[config.mk]
export PLATFORM = asap7
export DESIGN_NAME = hazard_tnew_tracker
export DESIGN_NICKNAME = d
export VERILOG_FILES = /design/src/rtl/hazard_tnew_tracker.sv
export SDC_FILE = /design/constraint.sdc
export NUM_CORES = 1
export LEC_CHECK = 0
export BUFFER_PORTS_ARGS = -buffer_cell BUFx2_ASAP7_75t_R
export CORE_MARGIN = 1.2
export CORE_UTILIZATION = 45
export CORNER = BC
export DETAILED_ROUTE_END_ITERATION = 10
export GPL_ROUTABILITY_DRIVEN = 0
export PLACE_DENSITY = 0.74
export SYNTH_ARGS = -nofsm -noshare
export SYNTH_HDL_FRONTEND = slang
export SYNTH_SLANG_ARGS = --single-unit
[constraint.sdc]
# times in ps, capacitances in fF
create_clock -name clk -period 407 [get_ports clk]
set_clock_uncertainty 10 [all_clocks]
set_input_delay 20.35 -clock clk [delete_from_list [all_inputs] [get_ports clk]]
set_output_delay 20.35 -clock clk [all_outputs]
set_load 2 [all_outputs]
[src/rtl/hazard_tnew_tracker.sv]
// Tuse/Tnew hazard tracker: shadows producer dst/Tnew through E/M/W, emits D-stage stall and fwd selects.
// Latency: all outputs combinational from shadow state + D inputs; shadow state advances one stage per clk.
// Backpressure: stall freezes D upstream and injects a bubble into shadow E; M and W keep draining.
module hazard_tnew_tracker #(
  parameter int REG_W = 5,
  parameter int T_W   = 2
) (
  input  logic             clk,
  input  logic             reset,
  input  logic             D_valid,
  input  logic [REG_W-1:0] D_rs,
  input  logic [REG_W-1:0] D_rt,
  input  logic [T_W-1:0]   D_tuse_rs,
  input  logic [T_W-1:0]   D_tuse_rt,
  input  logic             D_regwr,
  input  logic [REG_W-1:0] D_dst,
  input  logic [T_W-1:0]   D_tnew,
  output logic             stall,
  output logic [1:0]       fwd_D_rs,
  output logic [1:0]       fwd_D_rt,
  output logic [1:0]       fwd_E_rs,
  output logic [1:0]       fwd_E_rt,
  output logic [1:0]       fwd_M_rt
);

  // Tuse all-ones means the operand is never read.
  localparam logic [T_W-1:0] TUSE_NONE = '1;

  localparam logic [1:0] SEL_RF = 2'd0;
  localparam logic [1:0] SEL_E  = 2'd1;
  localparam logic [1:0] SEL_M  = 2'd2;
  localparam logic [1:0] SEL_W  = 2'd3;

  typedef struct packed {
    logic             valid;
    logic             regwr;
    logic [REG_W-1:0] dst;
    logic [T_W-1:0]   tnew;
    logic [REG_W-1:0] rs;
    logic [REG_W-1:0] rt;
  } stage_t;

  stage_t e_q, e_d;
  stage_t m_q, m_d;
  stage_t w_q, w_d;

  // A producer satisfies register r only if it really writes r and r is not $0.
  function automatic logic hit(input stage_t s, input logic [REG_W-1:0] r);
    return s.valid && s.regwr && (s.dst == r) && (r != '0);
  endfunction

  function automatic logic [T_W-1:0] tnew_dec(input logic [T_W-1:0] t);
    return (t == '0) ? '0 : t - 1'b1;
  endfunction

  // A source stalls when an in-flight producer's result arrives later than the consumer needs it.
  function automatic logic src_stall(input logic [REG_W-1:0] r, input logic [T_W-1:0] tuse,
                                     input stage_t e, input stage_t m);
    if (tuse == TUSE_NONE) return 1'b0;
    return (hit(e, r) && (e.tnew > tuse)) || (hit(m, r) && (m.tnew > tuse));
  endfunction

  // Nearest producer wins; if it is not ready yet, read RF and rely on stall to hold D.
  function automatic logic [1:0] d_sel(input logic [REG_W-1:0] r, input logic [T_W-1:0] tuse,
                                       input stage_t e, input stage_t m, input stage_t w);
    if (tuse == TUSE_NONE) return SEL_RF;
    if (hit(e, r)) return (e.tnew == '0) ? SEL_E : SEL_RF;
    if (hit(m, r)) return (m.tnew == '0) ? SEL_M : SEL_RF;
    if (hit(w, r)) return SEL_W;
    return SEL_RF;
  endfunction

  // Operands already in E can only be refreshed from a ready M result or from W.
  function automatic logic [1:0] e_sel(input logic [REG_W-1:0] r, input stage_t m, input stage_t w);
    if (hit(m, r) && (m.tnew == '0)) return SEL_M;
    if (hit(w, r)) return SEL_W;
    return SEL_RF;
  endfunction

  // Hazard detection and forwarding selects.
  always_comb begin
    stall    = D_valid && (src_stall(D_rs, D_tuse_rs, e_q, m_q) ||
                           src_stall(D_rt, D_tuse_rt, e_q, m_q));
    fwd_D_rs = d_sel(D_rs, D_tuse_rs, e_q, m_q, w_q);
    fwd_D_rt = d_sel(D_rt, D_tuse_rt, e_q, m_q, w_q);
    fwd_E_rs = e_sel(e_q.rs, m_q, w_q);
    fwd_E_rt = e_sel(e_q.rt, m_q, w_q);
    fwd_M_rt = hit(w_q, m_q.rt) ? SEL_W : SEL_RF;
  end

  // Next stage contents: bubble into E on stall, Tnew counts down as producers move on.
  always_comb begin
    e_d = '0;
    if (!stall) begin
      e_d.valid = D_valid;
      e_d.regwr = D_regwr;
      e_d.dst   = D_dst;
      e_d.tnew  = D_tnew;
      e_d.rs    = D_rs;
      e_d.rt    = D_rt;
    end
    m_d      = e_q;
    m_d.tnew = tnew_dec(e_q.tnew);
    w_d      = m_q;
    w_d.tnew = '0;
  end

  // Stage registers; reset empties the whole shadow pipe.
  always_ff @(posedge clk or negedge reset) begin
    if (!reset) begin
      e_q <= '0;
      m_q <= '0;
      w_q <= '0;
    end else begin
      e_q <= e_d;
      m_q <= m_d;
      w_q <= w_d;
    end
  end

  // Fields carried for completeness of each stage record but never consulted downstream.
  logic unused_stage_bits;
  assign unused_stage_bits = ^{m_q.rs, w_q.rs, w_q.rt, w_q.tnew};

endmodule

* Word level (Yosys, flattened, before mapping)
Index checks and enable logic that the tools add are counted.
** Word-level totals
- Input bits :: 25
- Output and inout bits :: 11
- Word-level logic and storage cells :: 133
- Flip-flop bits (word level) :: 40
** Cells by class
- Reductions and logical operators :: 42
- Add/sub/neg operators :: 1
- Equal/unequal tests :: 13
- $lt $le $gt $ge :: 4
- Mux-type cells :: 59
** Operators with widths (count)
- $eq A5 B5 Y1 :: 11
- $mux W2 :: 27
- $logic_and A1 B1 Y1 :: 32
- $mux W1 :: 31
- $reduce_bool A5 Y1 :: 5
- $mux W19 :: 1
- $gt A2 B2 Y1 :: 4
- $eq A2 B2 Y1 const B :: 2
- $logic_not A2 Y1 :: 2
- $logic_or A1 B1 Y1 :: 3
- $sub A2 B1 Y2 const B :: 1

* Logic depth before layout (Yosys ltp)
Gate-level depths: netlist of run 1.
- Word-level depth :: 14
- Depth in mapped cells :: 7
- Depth with buffers taken out :: 5

* Worst setup path after synthesis of run 1
OpenSTA, ideal clock, no wires.
- Path type :: register to output
- From :: reg m_q[15] (netlist name)
- To :: out stall
- Stages on the path, launching flop included :: 7
- Setup slack :: 202.4 ps
- Buffers on the path :: 1
- Required time :: 376.6 ps
- Arrival :: 174.3 ps
- Path through :: DFFASRHQNx1 > XNOR2x2 > OR4x1 > OR3x1 > AND4x2 > BUFx6f > NOR2x1
** On the way
- Longest elaborated chain between the ends :: 8
- Elaborated cells on any way between the ends :: 14
- Classes of those cells :: eq/ne (2); mux (2); reduce/logical (10)
** RTL lines
- start: declaration :: line 44 : stage_t m_q, m_d;
- start signal: assignment :: line 116 : m_q <= m_d;
- $eq A5 B5 Y1 :: line 49 : return s.valid && s.regwr && (s.dst == r) && (r != '0);
- $logic_and A1 B1 Y1 (2 in a row) :: line 49
- $logic_and A1 B1 Y1 :: line 60 : return (hit(e, r) && (e.tnew > tuse)) || (hit(m, r) && (m.tnew > tuse));
- $logic_or A1 B1 Y1 :: line 60
- $mux W1 :: line 60
- $logic_or A1 B1 Y1 (*) :: line 82 : stall = D_valid && (src_stall(D_rs, D_tuse_rs, e_q, m_q) ||
- $logic_and A1 B1 Y1 (*) :: line 82
- end: declaration :: line 18 : output logic stall,
Every way passes the cells marked *; elsewhere a longest branch is shown, timed or not.

* Worst setup path after layout of run 1
- From :: reg m_q[12] (netlist name)
- To :: out stall
The elaborated chain is that of the path after synthesis.

==> reports/qor.yml, run 1 <==
outcome:
  status: "finished, final reports clean"
sta:
  fin_crit_ps: 284
  fmaxAchievable_mhz: 3520
  slew_headroom_pct: 59.3
  period_share_pct: 69.8
  tightest_slew_ps: 130
  setup_viol: 0
  rsz0062_at_grt: "no"
  maxSlewViolCount: 0
  fin_setup_tns_ps: 0
  final-hold-violation-count: 0
  setup_ws_ps: 123
synth:
  synthDistinctLibCells: 31
  synth_seq_cells: 40
  synthArstFlopShare_pct: 100
  ys_seq_area_share_pct: 42.1
  ys_warn_count: 1
  synth_cells: 225
  synthFlopType: "DFFASRHQNx1"
  syn_area_per_cell_sq_um: 0.160
  syn_area_sq_um: 36.0
final_layout:
  nNetsFinal: 368
  final_cells: 408
  n_antenna_cell: 0
  final_layout_size_suffix_gt1_share_pct: 51.5
  final_util_pct: 59.2
  num-fill-cells: 368
  area_growth_pct: 25.8
floorplan:
  rows: 32
  io_pins: 36
  dieArea_sq_um: 129
  fp.dieH_microns: 11.3
  core_sq_um: 76.5
  initial_utilization_pct: 47.0
  dieWidth_microns: 11.3
clock_tree:
  cts_htree_levels: 2
  clockBufferDepth: 2
  root_buffer: "BUFx2"
  clock-sinks: 40
  clkLatencyLatePin_ps: 42
  cts_buffers: 5
  cts_tree: "done"
  clk_pin_slew_ps: 31
detailed_routing:
  wl_per_cell_microns: 1.77
  drc: 0
  first_pass_iters: 4
  via_per_inst: 6.19
  dr.first_iter.drc_count: 52
  finalWirelength_microns: 722
  ant_nets: 0
  vias: 2526
critical_path:
  crit_required_ps: 377
  rrSetupSlack_ps: 169
  r2r-end: "e_q[17]"
  cp_max_fo: 20
  crit_type: "flip-flop to primary output"
  ff2ff_path_depth: 6
  reg2reg_from: "m_q[16]"
  critPathLaunch: "m_q[12]"
  worstSetupStartpointType: "flip-flop"
  critPathCaptureType: "primary output"
  path_cells: "XNOR2x2, OR4x1, OR3x1, AND4x2, NOR2x1, BUFx2"
  cp-endpoint: "stall"
  critPathSlowestCell: "DFFASRHQNx1"
  worstPathArrival_ps: 254
  cpPeakStageDelay_ps: 63
placement:
  place_worst_setup_slack_ps: 172
  dp_cells: 354
  place.port_buffers: 35
  dpl.hpwl_microns: 518
pwr:
  p_comb_share_pct: 28.1
  seqPwrFrac_pct: 46.0
  internal_power_mw: 0.195
  p_switching_mw: 0.100
  clock_power_share_pct: 25.9
  ir_drop_mv: 1.62
  swShare_pct: 33.9
  p_leak_nw: 24.1
  pwr_density_cell_nw_per_um2: 6530
global_routing:
  grt_max_degree: 41
  grt_pass1_vias: 2442
  grt_pass1_wl_mm: 1.16
  grt_use_total_pct: 7.20
  gr-total-overflow: 0
run:
  cap_violations: 0
min_path:
  holdPathStages: 4
  min_path_type: "input pin to flip-flop"
## how the worst min path moves through the flow
stage	from	endpoint
6_report	D_tnew[1]	e_q[11]
5_1_grt	D_tnew[1]	e_q[11]
4_1_cts	D_tnew[1]	e_q[11]
3_5_place_dp	D_regwr	e_q[17]
3_3_place_gp	D_dst[2]	e_q[14]
2_1_floorplan	reset	e_q[0]
## layer usage
metal / global-route usage (%) / part of all wire (%) / wire, microns / up-vias
M1: - / - / - / 958
M2: 14.6 / 34 / 249 / 1418
M3: 16.3 / 56 / 403 / 126
M4: 1.98 / 7.3 / 53 / 24
M5: 1.79 / 2.4 / 17 / 0
M6: 0 / 0 / 0 / 0
M7: 0 / 0 / 0 / -
## critical path: cells and delay by family (launching register included)
kind | cells | cell delay, ps
buffers and inverters | 1 | 18
XOR/XNOR | 1 | 30
AND/OR/NAND/NOR | 4 | 98
flip-flops | 1 | 63
## cell type report
cell class / count / area [sq um] / area share (%)
multi-input cells: 149 / 18.9 / 41.6
clock inverters: 3 / 0.262 / 0.579
flip-flops and latches: 40 / 15.2 / 33.5
inverters: 26 / 1.14 / 2.51
clock buffers: 5 / 0.365 / 0.805
tie cells: 40 / 1.75 / 3.86
repair buffers: 81 / 5.90 / 13.0
well taps: 64 / 1.87 / 4.12
## per-stage QoR
stage / hold WS [ps] / instance area (sq um) / power [mW]
final: 0.933 / 45.3 / 0.296
after global routing: 0.124 / 45.3 / 0.304
after CTS: 0.0467 / 45.2 / 0.295
after detailed placement: 22.1 / 41.3 / 0.212
after global placement: 22.0 / 41.3 / 0.211
after floorplan: -6.55 / 37.7 / 0.195
## kinds of logic (layout without fill, tap and decap cells)
logic type	Yosys count	in the layout	synth area share (%)
other cells	1	40	0.122
xor+xnor	49	49	21.8
compound gates	41	41	12.7
buf+inv	35	115	5.39
flops	40	40	42.1
simple gates	59	59	17.9
## sequential cells by signal, indices dropped and copies added, names as in the netlist
| name | count |
|---|---|
| e_q | 19 |
| m_q | 14 |
| w_q | 7 |
## synth_stat cells (4+ instances only)
cell	count	share of area (%)
NAND2x1	5	1.2
XNOR2x2	15	6.7
DFFASRHQNx1	40	42
OAI21x1	8	2.6
XOR2x2	34	15
OA211x2	4	1.3
AND2x2	7	1.7
AND4x1	7	2.0
BUFx2	7	1.4
OR4x1	6	1.7
INVx1	26	3.2
OA21x2	20	5.7
OR3x1	4	0.97
NOR2x1	6	1.5
NAND3x1	8	3.6
AND5x1	6	1.9
## what timing repair did
item,4_1_cts,5_1_grt
hold buffers,45,1
setup buffers,0,0
endpoints found under the hold margin,59,1
resized for setup,0,0
## cells in the final DEF, fill, tap and decap left out, types with 2 or more instances in the layout
cell          n
OR4x1         6
NOR2x1        6
AND4x1        7
NAND3x1       8
OR3x1         4
OA21x2       20
OA211x2       4
XNOR2x2      15
OAI21x1       8
BUFx2        86
AO22x1        3
TIEHIx1      40
OR5x2         2
AND5x1        6
INVx1        26
XOR2x2       34
NAND2x1       5
AND2x2        7
AO21x1        3
DFFASRHQNx1  40
AND4x2        2
## power by group through the flow
stage / Combinational [mW] / Sequential (mW) / Clock (mW)
6_report: 0.0830 / 0.136 / 0.0765
5_1_grt: 0.0862 / 0.137 / 0.0811
4_1_cts: 0.0821 / 0.136 / 0.0765
3_5_place_dp: 0.0726 / 0.140 / 0
3_3_place_gp: 0.0720 / 0.139 / 0
2_1_floorplan: 0.0605 / 0.135 / 0
No activity file was read; power rests on OpenSTA's default activity.
==> inputs of run 2 (changes only) <==
--- a/config.mk
+++ b/config.mk
@@ -11,7 +11,7 @@
 export CORNER = BC
 export DETAILED_ROUTE_END_ITERATION = 10
 export GPL_ROUTABILITY_DRIVEN = 0
-export PLACE_DENSITY = 0.74
+export PLACE_DENSITY = 0.77
 export SYNTH_ARGS = -nofsm -noshare
 export SYNTH_HDL_FRONTEND = slang
 export SYNTH_SLANG_ARGS = --single-unit
==> constraint.sdc (replaced) <==
# times in ps, capacitances in fF
create_clock -name clk -period 230 [get_ports clk]
set_clock_uncertainty 10 [all_clocks]
set_input_delay 11.5 -clock clk [delete_from_list [all_inputs] [get_ports clk]]
set_output_delay 11.5 -clock clk [all_outputs]
set_load 2 [all_outputs]
==> run 2 against run 1 <==
  * The run now ends with negative setup slack unresolved
  * Clock power rose by 67%
  * Sequential share of layout area fell by 2.3 points
  * Register-to-register slack got worse by 180 ps
  * Count of clock-buffer cells in the layout did not move
  * Power rose by 81%
  * First-iteration DRC count fell by 37%
  * Die area did not move
  * Final cell count rose by 6.9%
  * Global-route usage rose by 0.57 points
  * Final area rose by 7.4%
  * Critical path type unchanged
  * Critical endpoint is now fwd_D_rs[1]
  * Largest cell class unchanged
==> reports/qor.yml, run 2 (synthesized netlist as in run 1, its figures left out) <==
outcome:
  status: "finished with violations"
  violations: "negative setup slack"
sta:
  rsz0062_at_grt: "yes"
  tightest_slew_ps: 144  # +13.6 ps
  slew_headroom_pct: 55.0  # -4.2 points
  final-hold-violation-count: 0  # unchanged
  fmaxAchievable_mhz: 4020
  fin_crit_ps: 249
  period_share_pct: 108
  fin_setup_tns_ps: -242  # -242 ps
  setup_ws_ps: -18.7  # -142 ps
  setup_viol: 28  # +28
  maxSlewViolCount: 0  # unchanged
global_routing:
  gr-total-overflow: 0  # unchanged
  grt_use_total_pct: 7.77  # +0.57 points
  grt_max_degree: 41  # unchanged
  grt_pass1_vias: 2619  # +7.2%
  grt_pass1_wl_mm: 1.25  # +8.1%
final_layout:
  layout.cells.most_common_list: "BUFx2 (82), DFFASRHQNx1 (40), TIEHIx1 (40)"
  final_cells: 436  # +6.9%
  finish.instance_area_sq_um: 48.7  # +7.4%
  multi_input_area_sq_um: 19.4  # +3.2%
  largest_reg_flops: 19  # unchanged
  num-fill-cells: 332  # -9.8%
  n_antenna_cell: 0  # unchanged
  seqCellArea_sq_um: 15.2  # unchanged
  final_util_pct: 63.6  # +4.4 points
  nNetsFinal: 396  # +7.6%
  area_growth_pct: 35.2
  largest-register: "e_q"
  final_common_cell: "BUFx2"
  final_layout_size_suffix_gt1_share_pct: 56.7  # +5.3 points
  largestRegisters: "e_q: 19 flops, m_q: 14 flops, w_q: 7 flops"
detailed_routing:
  wl_m3_microns: 454  # +13%
  drt-m2-wl_microns: 254  # +2.0%
  drc: 0  # unchanged
  wl_per_cell_microns: 1.79  # +1.4%
  finalWirelength_microns: 782  # +8.3%
  via_per_inst: 6.01  # -2.9%
  ant_nets: 0  # unchanged
  first_pass_iters: 4  # unchanged
  dr.first_iter.drc_count: 33  # -37%
  vias: 2622  # +3.8%
  dr_wl_m4_microns: 56  # +5.7%
critical_path:
  reg2reg_from: "m_q[16]"
  critPathCaptureType: "primary output"
  worstSetupStartpointType: "flip-flop"
  crit_type: "flip-flop to primary output"
  worstPathArrival_ps: 227  # -26 ps
  cp_max_fo: 4  # -80%
  critPathLaunch: "m_q[16]"
  crit_required_ps: 209  # -168 ps
clock_tree:
  clockBufferDepth: 2  # unchanged
  clkLatencyLatePin_ps: 41  # about the same
  cts_htree_levels: 2  # unchanged
  cts_tree: "done"
  cts_buffers: 5  # unchanged
  root_buffer: "BUFx2"
  clk_pin_slew_ps: 29  # -3 ps
  clock-sinks: 40  # unchanged
placement:
  dpl.hpwl_microns: 547  # +5.6%
  dp_cells: 367  # +3.7%
  place.port_buffers: 35  # unchanged
  placed_cell_area_sq_um: 42.5  # +2.9%
floorplan:
  core_sq_um: 76.5  # unchanged
  dieWidth_microns: 11.3  # unchanged
  initial_utilization_pct: 47.0  # unchanged
  dieArea_sq_um: 129  # unchanged
  rows: 32  # unchanged
  fp.dieH_microns: 11.3  # unchanged
  io_pins: 36  # unchanged
min_path:
  hp-start: "D_rt[1]"
  min_path_type: "input pin to flip-flop"
pwr:
  pwr_density_cell_nw_per_um2: 11000  # +68%
  ir_drop_mv: 3.21  # +98%
  p_leak_nw: 27.6  # +15%
run:
  cap_violations: 0  # unchanged
==> run 2: cell count changes in the layout (fill, tap and decap cells not counted), sizes merged <==
cell,change
BUF,+28
==> run 2: metal layers <==
layer | vias to the layer above | share of wire (%) | track usage, %
M7 | - | 0 | 0
M6 | 0 | 0 | 0
M5 | 0 | 2.2 | 1.39
M4 | 19 | 7.2 | 2.23
M3 | 136 | 58 | 18.6
M2 | 1455 | 32 | 15.0
M1 | 1012 | - | -
==> run 2: through the flow <==
step                      setup slack [ps]  power, mW  hold WS (ps)
after floorplan                       34.2      0.346         -15.4
after global placement                17.3      0.379          13.1
after detailed placement              14.3      0.381          13.3
after CTS                            -15.7      0.528        0.0321
after global routing                 -23.5      0.549         0.332
final                                -18.7      0.534          1.09
==> run 2: what timing repair did <==
item	4_1_cts	5_1_grt
hold endpoints to repair	59	5
pin swaps	18	9
setup buffers	7	3
hold buffers	50	2
endpoints found under the setup margin	9	29
resized for setup	18	5
==> run 2: path summary, 6_finish.rpt <==
path                               end  slack [ps]  cells past startpoint
setup reg to reg                e_q[7]         -10                      8
hold reg to reg                w_q[18]          25                      1
min in group asynchronous      m_q[16]           9                      4
max in group asynchronous      e_q[18]         161                      4
setup / recovery           fwd_D_rs[1]         -19                      8
hold / removal                  e_q[1]           1                      4
==> run 2: where the power goes <==
| part | total [mW] | leakage (nW) | switching [mW] | internal, mW |
|---|---|---|---|---|
| logic | 0.171 | 22.5 | 0.0702 | 0.100 |
| registers | 0.236 | 4.75 | 0.0168 | 0.219 |
| clock network | 0.128 | 0.364 | 0.0910 | 0.0370 |
| total | 0.534 | 27.6 | 0.178 | 0.356 |
==> run 2: area by class of cell <==
type                    instances  area share, %
clock buffers                   5          0.749
clock inverters                 3          0.450
inverters                      26           2.34
multi-input cells             149           40.0
flip-flops and latches         40           31.2
well taps                      64           3.84
tie cells                      40           3.60
repair buffers                109           17.9
==> run 2: worst max-delay path, stage by stage (launching register included) <==
cell and delay [ps]:
DFFASRHQNx1 56, BUFx3 20, XOR2x2 27, NAND3x2 9, BUFx3 16, NOR2x1 7
AND3x1 18, OA211x2 20, BUFx6f 12
